### src/rtl/icb_apb_pkg.sv
`default_nettype none
// ============================================================================
// icb_apb_pkg : FSM states, status codes and command layout for icb_apb_master
// Rev 1.0
// ============================================================================
package icb_apb_pkg;

  typedef enum logic [2:0] {
    ST_IDLE    = 3'd0,
    ST_CMD_REQ = 3'd1,
    ST_CMD_LAT = 3'd2,
    ST_DAT_REQ = 3'd3,
    ST_DAT_LAT = 3'd4,
    ST_SETUP   = 3'd5,
    ST_ACCESS  = 3'd6
  } apb_fsm_e;

  localparam logic [1:0] APB_ST_IDLE   = 2'b00;
  localparam logic [1:0] APB_ST_SETUP  = 2'b01;
  localparam logic [1:0] APB_ST_ACCESS = 2'b10;
  localparam logic [1:0] APB_ST_FETCH  = 2'b11;

  localparam int CMD_ADDR_LSB  = 8;
  localparam int CMD_ADDR_W    = 24;
  localparam int CMD_WRITE_BIT = 1;
  localparam int CMD_SEL_LSB   = 2;
  localparam int CMD_SEL_W     = 4;
  localparam int N_SLAVES      = 4;

  localparam logic [31:0] ABORT_RDATA = 32'hFFFF_FFFF;

  function automatic logic [1:0] apb_state_code(input apb_fsm_e st);
    case (st)
      ST_IDLE:   return APB_ST_IDLE;
      ST_SETUP:  return APB_ST_SETUP;
      ST_ACCESS: return APB_ST_ACCESS;
      default:   return APB_ST_FETCH;
    endcase
  endfunction

endpackage
`default_nettype wire

### src/rtl/apb_slave_mux.sv
`default_nettype none
// ============================================================================
// apb_slave_mux : one-hot select decode to psel, prdata/pready return mux
// Rev 1.0
// ============================================================================
module apb_slave_mux
  import icb_apb_pkg::*;
(
  input  logic [CMD_SEL_W-1:0]         sel,
  output logic                         sel_ok,
  output logic [N_SLAVES-1:0]          psel_dec,
  input  logic [N_SLAVES-1:0]          psel,
  input  logic [N_SLAVES-1:0][31:0]    prdata,
  input  logic [N_SLAVES-1:0]          pready,
  output logic [31:0]                  sel_prdata,
  output logic                         sel_pready
);

  // Exactly one bit set: non-zero and clearing the lowest set bit leaves zero
  assign sel_ok   = (sel != '0) &&
                    ((sel & (sel - {{(CMD_SEL_W-1){1'b0}}, 1'b1})) == '0);
  assign psel_dec = sel_ok ? sel : '0;

  always_comb begin
    sel_prdata = '0;
    sel_pready = 1'b0;
    for (int i = 0; i < N_SLAVES; i++) begin
      if (psel[i]) begin
        sel_prdata = prdata[i];
        sel_pready = pready[i];
      end
    end
  end

endmodule
`default_nettype wire

### config.mk
export PLATFORM = asap7
export DESIGN_NAME = apb_slave_mux
export DESIGN_NICKNAME = d
export VERILOG_FILES = /design/src/rtl/icb_apb_pkg.sv /design/src/rtl/apb_slave_mux.sv
export SDC_FILE = /design/constraint.sdc
export NUM_CORES = 1
export LEC_CHECK = 0
export BUFFER_PORTS_ARGS = -buffer_cell BUFx3_ASAP7_75t_R
export CORE_MARGIN = 2
export CORE_UTILIZATION = 25
export CORNER = BC
export DETAILED_ROUTE_END_ITERATION = 6
export PLACE_DENSITY = 0.62
export SYNTH_ARGS = -nofsm -noshare
export SYNTH_HDL_FRONTEND = slang
export SYNTH_SLANG_ARGS = --single-unit
### constraint.sdc
# times in ps, capacitances in fF
create_clock -name vclk -period 100
set_input_delay 10 -clock vclk [all_inputs]
set_output_delay 10 -clock vclk [all_outputs]
set_load 0.5 [all_outputs]
==> qor.yml, run 1 <==
cts_setup_buffers: 0
portBuffers: 178
m4WireLength_um: 185
cap_violations: 0
dr.first_iter.drc_count: 45
required_ps: 90
routedWlPerCell_um: 2.55
fin_crit_sh_pct: 113
drive_gt1_share_pct: 86.5
crit_chain: "BUFx12f -> BUFx12f -> AND2x4 -> AO21x1 -> OA222x2 -> BUFx3"
synth_cell_types: 16
finalSetupViolCount: 33
pin_count: 178
finalMaxSlewViolations: 0
path_class: "in -> out"
clock.fmax_mhz: 8820
highest_layer: "M5"
yosysTopAreaCell: "AND2x2"
crit_arrival_ps: 103
tightest_slew_ps: 30.2
grt_start_max_net_pins: 34
area_growth_pct: 124
synth_top_area_share_pct: 32.4
dpl.hpwl_um: 845
postRouteAntennaNets: 0
avgSynthCellArea_um2: 0.104
nFillCells: 403
period_needed_ps: 113
whs_path_depth: 3
nets: 491
num_antenna_cells: 0
place.gp.congestion: 0.558
p_per_area_mw_per_mm2: 14400
wl_m2_um: 335
synth.most_common_cell: "AND2x2"
grt_pass1_wl_mm: 1.42
violations: "setup timing"
fin_cells: 409
dp_cells: 400
slowest_delay_ps: 21
seq_cells: 0
start_util_pct: 26.1
relSlewSlack_pct: 90.6
regArea_um2: 0
ys_warn_count: 1
holdCritPathClass: "in -> out"
netlist_instances: 168
die-area_um2: 153
crit_top_cell: "BUFx12f"
core-area_um2: 67.4
rsz0062_at_grt: "true"
status: "finished with violations"
firstDrtPassIters: 4
slowest_stage: "OA222x2"
hold_ws_ps: 53.3
remaining_drc_errors: 0
seq_area_frac_synth_pct: 0
die_h_um: 12.4
nClkBuffers: 0
layout_setup_ws_ps: -13.4
fin_total_pwr_w: 0.000565
end_kind: "output port"
setup.worst_path.start_class: "input pin"
tns_ps: -381
rows: 30
crit_buf_inv: 3
m3WireLength_um: 360
synth.top_cells.by_area: "AND2x2, OA222x2, AO21x1, BUFx2, BUFx3"
min_to: "psel_dec[1]"
grt_pass1_vias: 2456
path_delay_family: "buffers and inverters"
finalInstanceArea_um2: 39.3
netlist_top_cells_count: "AND2x2, AO21x1, OA222x2, BUFx2, BUFx3"
die_width_um: 12.4
synth_fp_nets: 308
vias_per_cell: 6.29
dr_total_vias: 2571
p_leak_nw: 30.3
routed_wl_mm: 1.04
min_from: "sel[1]"
ir_drop_mv: 2.02
grt_overflow_total: 0
grt_usage_pct: 7.40
dpl-instance-area_um2: 34.8
syn_area_um2: 17.6
hold_viol: 0
critPathMaxFanout: 8
multiInputGateArea_um2: 17.2
[power by group]
group	internal [W]	total, W	switching (W)
registers	0	0	0
clock network	0	0	0
logic	0.000403	0.000565	0.000162
[metrics by stage]
| stage | util, % | worst slack [ps] |
|---|---|---|
| 3_5_place_dp | 51.6 | -26.3 |
| 5_1_grt | 58.4 | -15.0 |
| 6_report | 58.4 | -13.4 |
| 4_1_cts | 55.8 | -12.0 |
| 3_3_place_gp | 51.6 | -25.6 |
| 2_1_floorplan | - | 12.4 |
[layer usage]
metal / global-route usage [%] / vias to the layer above
M1: - / 1012
M2: 14.5 / 1211
M3: 11.4 / 252
M4: 5.18 / 96
M5: 6.06 / 0
M6: 0 / 0
M7: 0 / -
[cells by family (layout without fill, tap and decap cells)]
family	Yosys count	count (layout)	share of synthesized area [%]
AO/OA/AOI/OAI	66	66	49.7
buffers and inverters	25	206	11.2
XOR/XNOR	1	1	0.914
AND/OR/NAND/NOR	76	76	38.2
[layout make-up]
class | instances | area share (%)
Timing Repair Buffer | 199 | 50.6
Inverter | 7 | 1.11
Multi-Input combinational cell | 143 | 43.9
Tap cell | 60 | 4.45
[cells in the final DEF (no fill, tap or decap), types with 2 or more instances in the layout]
| master | Yosys | routed |
|---|---|---|
| BUFx3 | 6 | 175 |
| INVx1 | 5 | 5 |
| BUFx12f | 0 | 10 |
| AND2x2 | 65 | 38 |
| NOR2x1 | 2 | 2 |
| AND3x1 | 5 | 5 |
| BUFx6f | 3 | 11 |
| OR3x1 | 2 | 2 |
| AND2x4 | 0 | 27 |
| BUFx4f | 0 | 3 |
| OA222x2 | 32 | 32 |
| AO21x1 | 33 | 33 |
[what timing repair did]
item / 4_1_cts / 5_1_grt
setup endpoints to repair: 33 / 34
hold buffers: 0 / 0
pin swaps: 4 / 21
resized for setup: 46 / 33
cloned: 7 / 2
[how the worst max path moves through the flow]
stage	slack (ps)	from	endpoint	depth (start not counted)
6_report	-13	psel[1]	sel_prdata[29]	6
4_1_cts	-12	psel[1]	sel_prdata[7]	6
5_1_grt	-15	psel[1]	sel_prdata[8]	6
2_1_floorplan	12	psel[3]	sel_prdata[0]	4
3_5_place_dp	-26	psel[1]	sel_prdata[3]	6
3_3_place_gp	-26	psel[1]	sel_prdata[10]	6
Power figures use the tool's default switching activity.
==> run 2: changes to the inputs <==
Clock period 100 ps to 121 ps, I/O delays scaled along.
==> qor.yml, run 2 (synthesis results as in run 1) <==
rows: 30  # unchanged
nFillCells: 401  # was 403
die_h_um: 12.4  # unchanged
routedWlPerCell_um: 2.41  # was 2.55 µm
die_width_um: 12.4  # unchanged
grt_pass1_wl_mm: 1.36  # was 1.42 mm
rsz0062_at_grt: "false"  # was true
core-area_um2: 67.4  # unchanged
nClkBuffers: 0  # unchanged
dp_cells: 401  # was 400
status: "finished, final reports clean"  # was finished with violations
portBuffers: 178  # unchanged
place.gp.congestion: 0.553  # was 0.558
end_kind: "output port"  # unchanged
area_growth_pct: 103  # was 124%
die-area_um2: 153  # unchanged
final_common_cell: "BUFx3"  # unchanged
crit_arrival_ps: 105  # was 103 ps
hold_ws_ps: 58.4  # was 53.3 ps
worstSetupEndpoint: "sel_prdata[29]"  # unchanged
grt_start_max_net_pins: 34  # unchanged
grt_overflow_total: 0  # unchanged
start_util_pct: 26.1  # unchanged
routed_wl_um: 972  # was 1.04 mm
pin_count: 178  # unchanged
wl_m2_um: 307  # was 335 µm
regArea_um2: 0  # unchanged
post-route-util_pct: 52.8  # was 58.4%
path_class: "in -> out"  # unchanged
vias_per_cell: 6.18  # was 6.29
crit_start: "psel[3]"  # was psel[1]
p_leak_nw: 25.4  # was 30.3 nW
fin_cells: 404  # was 409
cts_setup_buffers: 0  # unchanged
cap_violations: 0  # unchanged
relSlewSlack_pct: 89.4  # was 90.6%
required_ps: 109  # was 90 ps
tns_ps: 0  # was -381 ps
dr_total_vias: 2496  # was 2571
final_cell_mix: "BUFx3, AND2x2, AO21x1"  # unchanged
postRouteAntennaNets: 0  # unchanged
remaining_drc_errors: 0  # unchanged
setup.worst_path.start_class: "input pin"  # unchanged
m4WireLength_um: 181  # was 185 µm
ir_drop_mv: 1.67  # was 2.02 mV
grt_pass1_vias: 2455  # was 2456
dpl.hpwl_um: 848  # was 845 µm
ctsHoldBuffers: 0  # unchanged
period_needed_ps: 117
m3WireLength_um: 323  # was 360 µm
clock.fmax_mhz: 8520
drive_gt1_share_pct: 86.3  # was 86.5%
finalMaxSlewViolations: 0  # unchanged
hold_viol: 0  # unchanged
holdCritPathClass: "in -> out"  # unchanged
tightest_slew_ps: 33.9  # was 30.2 ps
seq_cells: 0  # unchanged
finalSetupViolCount: 0  # was 33
p_per_area_mw_per_mm2: 11700  # was 14400 mW/mm²
grt_usage_pct: 7.06  # was 7.40%
critPathMaxFanout: 9  # was 8
fin_crit_sh_pct: 97.0
firstDrtPassIters: 4  # unchanged
fin_total_pwr_w: 0.000415  # was 0.000565 W
dr.first_iter.drc_count: 51  # was 45
nets: 486  # was 491
num_antenna_cells: 0  # unchanged
run 2: cell types whose count changed in the layout (fill, tap and decap cells not counted), sizes merged:
cell and delta:
BUF -5
run 2: through the flow:
stage / setup WS (ps) / area [µm²]
global placement: -8.71 / 34.8
finish: 3.66 / 35.6
global route: 0.562 / 35.6
floorplan: 29.2 / 17.6
detailed placement: -8.51 / 34.8
CTS: 1.30 / 35.4
run 2: layout make-up:
cell class | count | area (µm²) | area share, %
timing repair buffer | 194 | 17.9 | 50.3
inverter | 7 | 0.350 | 0.983
tap | 60 | 1.75 | 4.92
multi-input combinational | 143 | 15.6 | 43.8
run 2: worst max-delay path: stages:
cell and delay, ps:
BUFx3 12, INVx2 9, NAND2x2 12, BUFx3 20, OA222x2 26, BUFx3 13
run 2: what timing repair did:
action | CTS | global route
gates cloned | 3 | 0
resized for setup | 15 | 3
endpoints found under the setup margin | 32 | 18
run 2: how the worst min path moves through the flow:
stage	start	end	cells past startpoint
6_report	prdata[126]	sel_prdata[30]	3
3_3_place_gp	prdata[126]	sel_prdata[30]	3
5_1_grt	prdata[126]	sel_prdata[30]	3
2_1_floorplan	sel[1]	psel_dec[1]	1
3_5_place_dp	prdata[126]	sel_prdata[30]	3
4_1_cts	prdata[126]	sel_prdata[30]	3
run 2: power by group:
group          total, W  internal, W  switching [W]  leakage, nW
clock network         0            0              0            0
logic          0.000415     0.000296       0.000119         25.4
registers             0            0              0            0
run 2: layer usage:
layer  up-vias  GRT usage [%]  part of all wire (%)
M1        1002              -                     -
M2        1165           12.9                    32
M3         237           10.6                    33
M4          92           5.97                    19
M5           0           6.17                    16
M6           0              0                     0
M7           -              0                     0
==> run 3: changes to the inputs <==
Settings changed: CELL_PAD_IN_SITES_DETAIL_PLACEMENT from default to 0, CELL_PAD_IN_SITES_GLOBAL_PLACEMENT from default to 1, CORE_UTILIZATION 25 to 22, GPL_TIMING_DRIVEN from default to 0, PLACE_DENSITY 0.62 to 0.82, SLEW_MARGIN from default to 20.
==> qor.yml, run 3 (synthesis results as in run 1) <==
rows: 32  # was 30
die_h_um: 12.9  # was 12.4 µm
holdCritPathClass: "in -> out"  # unchanged
place.gp.congestion: 0.563  # was 0.553
dpl-instance-area_um2: 35.0  # was 34.8 µm²
grt_start_max_net_pins: 11  # was 34
finalSetupViolCount: 0  # unchanged
setup.worst_path.start_class: "input pin"  # unchanged
dr.first_iter.drc_count: 50  # was 51
routedWlPerCell_um: 2.51  # was 2.41 µm
required_ps: 109  # about the same
cap_violations: 0  # unchanged
postRouteAntennaNets: 0  # unchanged
m3WireLength_um: 391  # was 323 µm
intPower_w: 0.000321  # was 0.000296 W
crit_arrival_ps: 106  # was 105 ps
routed_wl_mm: 1.06  # was 972 µm
pin_count: 178  # unchanged
dr_total_vias: 2647  # was 2496
grt_pass1_vias: 2618  # was 2455
layout_setup_ws_ps: 2.61  # was 3.66 ps
nets: 501  # was 486
path_class: "in -> out"  # unchanged
vias_per_cell: 6.26  # was 6.18
grt_pass1_wl_mm: 1.51  # was 1.36 mm
tns_ps: 0  # unchanged
finalMaxSlewViolations: 0  # unchanged
portBuffers: 178  # unchanged
fin_cells: 423  # was 404
p_per_area_mw_per_mm2: 11700  # about the same
regArea_um2: 0  # unchanged
grt_usage_pct: 7.15  # was 7.06%
power_frac_comb_pct: 100.0  # about the same
area_growth_pct: 118  # was 103%
end_kind: "output port"  # unchanged
status: "finished, final reports clean"  # unchanged
hold_viol: 0  # unchanged
ir_drop_mv: 1.76  # was 1.67 mV
firstDrtPassIters: 4  # unchanged
die_width_um: 12.9  # was 12.4 µm
crit_start: "psel[3]"  # unchanged
final_cell_mix: "BUFx3, AND2x2, AO21x1"  # unchanged
dp_cells: 410  # was 401
finalInstanceArea_um2: 38.3  # was 35.6 µm²
grt_overflow_total: 0  # unchanged
remaining_drc_errors: 0  # unchanged
relSlewSlack_pct: 88.3  # was 89.4%
nClkBuffers: 0  # unchanged
dpl.hpwl_um: 885  # was 848 µm
p_sw_w: 0.000129  # was 0.000119 W
tightest_slew_ps: 37.5  # was 33.9 ps
swShare_pct: 28.6  # was 28.7%
num_antenna_cells: 0  # unchanged
fin_crit_sh_pct: 97.8  # was 97.0%
seqPwrFrac_pct: 0  # about the same
place_ws_ps: -7.60  # was -8.51 ps
multiInputGateArea_um2: 15.7  # was 15.6 µm²
p_leak_nw: 28.1  # was 25.4 nW
core-area_um2: 76.5  # was 67.4 µm²
drive_gt1_share_pct: 86.9  # was 86.3%
clock.fmax_mhz: 8450  # was 8520 MHz
period_needed_ps: 118  # was 117 ps
m4WireLength_um: 177  # was 181 µm
clkPwrFrac_pct: 0  # about the same
rsz0062_at_grt: "true"  # was false
nFillCells: 481  # was 401
die-area_um2: 167  # was 153 µm²
start_util_pct: 22.9  # was 26.1%
final_common_cell: "BUFx3"  # unchanged
wl_m2_um: 328  # was 307 µm
worstSetupEndpoint: "sel_prdata[17]"  # was sel_prdata[29]
seq_cells: 0  # unchanged
critPathMaxFanout: 7  # was 9
## run 3: area by class of cell
type | count | share of cell area (%)
buffer | 18 | 6.82
inverter | 7 | 1.14
multi-input combinational | 143 | 41.1
tap | 64 | 4.88
timing repair buffer | 191 | 46.0
## run 3: per-layer routing
metal,vias to the layer above,part of all wire [%],global-route usage [%]
M3,230,37,12.2
M5,0,15,5.59
M6,0,0,0
M2,1273,31,12.9
M7,-,0,0
M1,1032,-,-
M4,112,17,5.02
## run 3: worst min path at each step
stage,startpoint,end,depth (start not counted)
floorplan,sel[1],psel_dec[1],1
global placement,sel[1],psel_dec[1],3
detailed placement,prdata[126],sel_prdata[30],3
CTS,sel[1],psel_dec[1],3
global route,sel[0],psel_dec[0],3
finish,sel[0],psel_dec[0],3
## run 3: power by group through the flow
stage	logic [W]	registers, W	clock network, W
2_1_floorplan	0.000183	0	0
3_3_place_gp	0.000406	0	0
3_5_place_dp	0.000409	0	0
4_1_cts	0.000440	0	0
5_1_grt	0.000468	0	0
6_report	0.000449	0	0
## run 3: timing repair
action                     in CTS  in global routing
pin swaps                       1                  3
cloned                          9                  1
setup buffers                   2                  1
gates resized for setup        51                 16
hold buffers                    0                  0
setup endpoints to repair      31                 32
## run 3: worst max-delay path, cell delays in order
cell and delay, ps:
BUFx12f 10, INVx6 5, NAND2x2 19, BUFx6f 19, OA222x2 25, BUFx3 12
## run 3: metrics by stage
stage / hold WS (ps) / total power, W / util, %
2_1_floorplan: 32.3 / 0.000183 / -
3_3_place_gp: 58.8 / 0.000406 / 45.7
3_5_place_dp: 59.1 / 0.000409 / 45.7
4_1_cts: 59.2 / 0.000440 / 48.6
5_1_grt: 60.4 / 0.000468 / 50.0
6_report: 59.0 / 0.000449 / 50.0
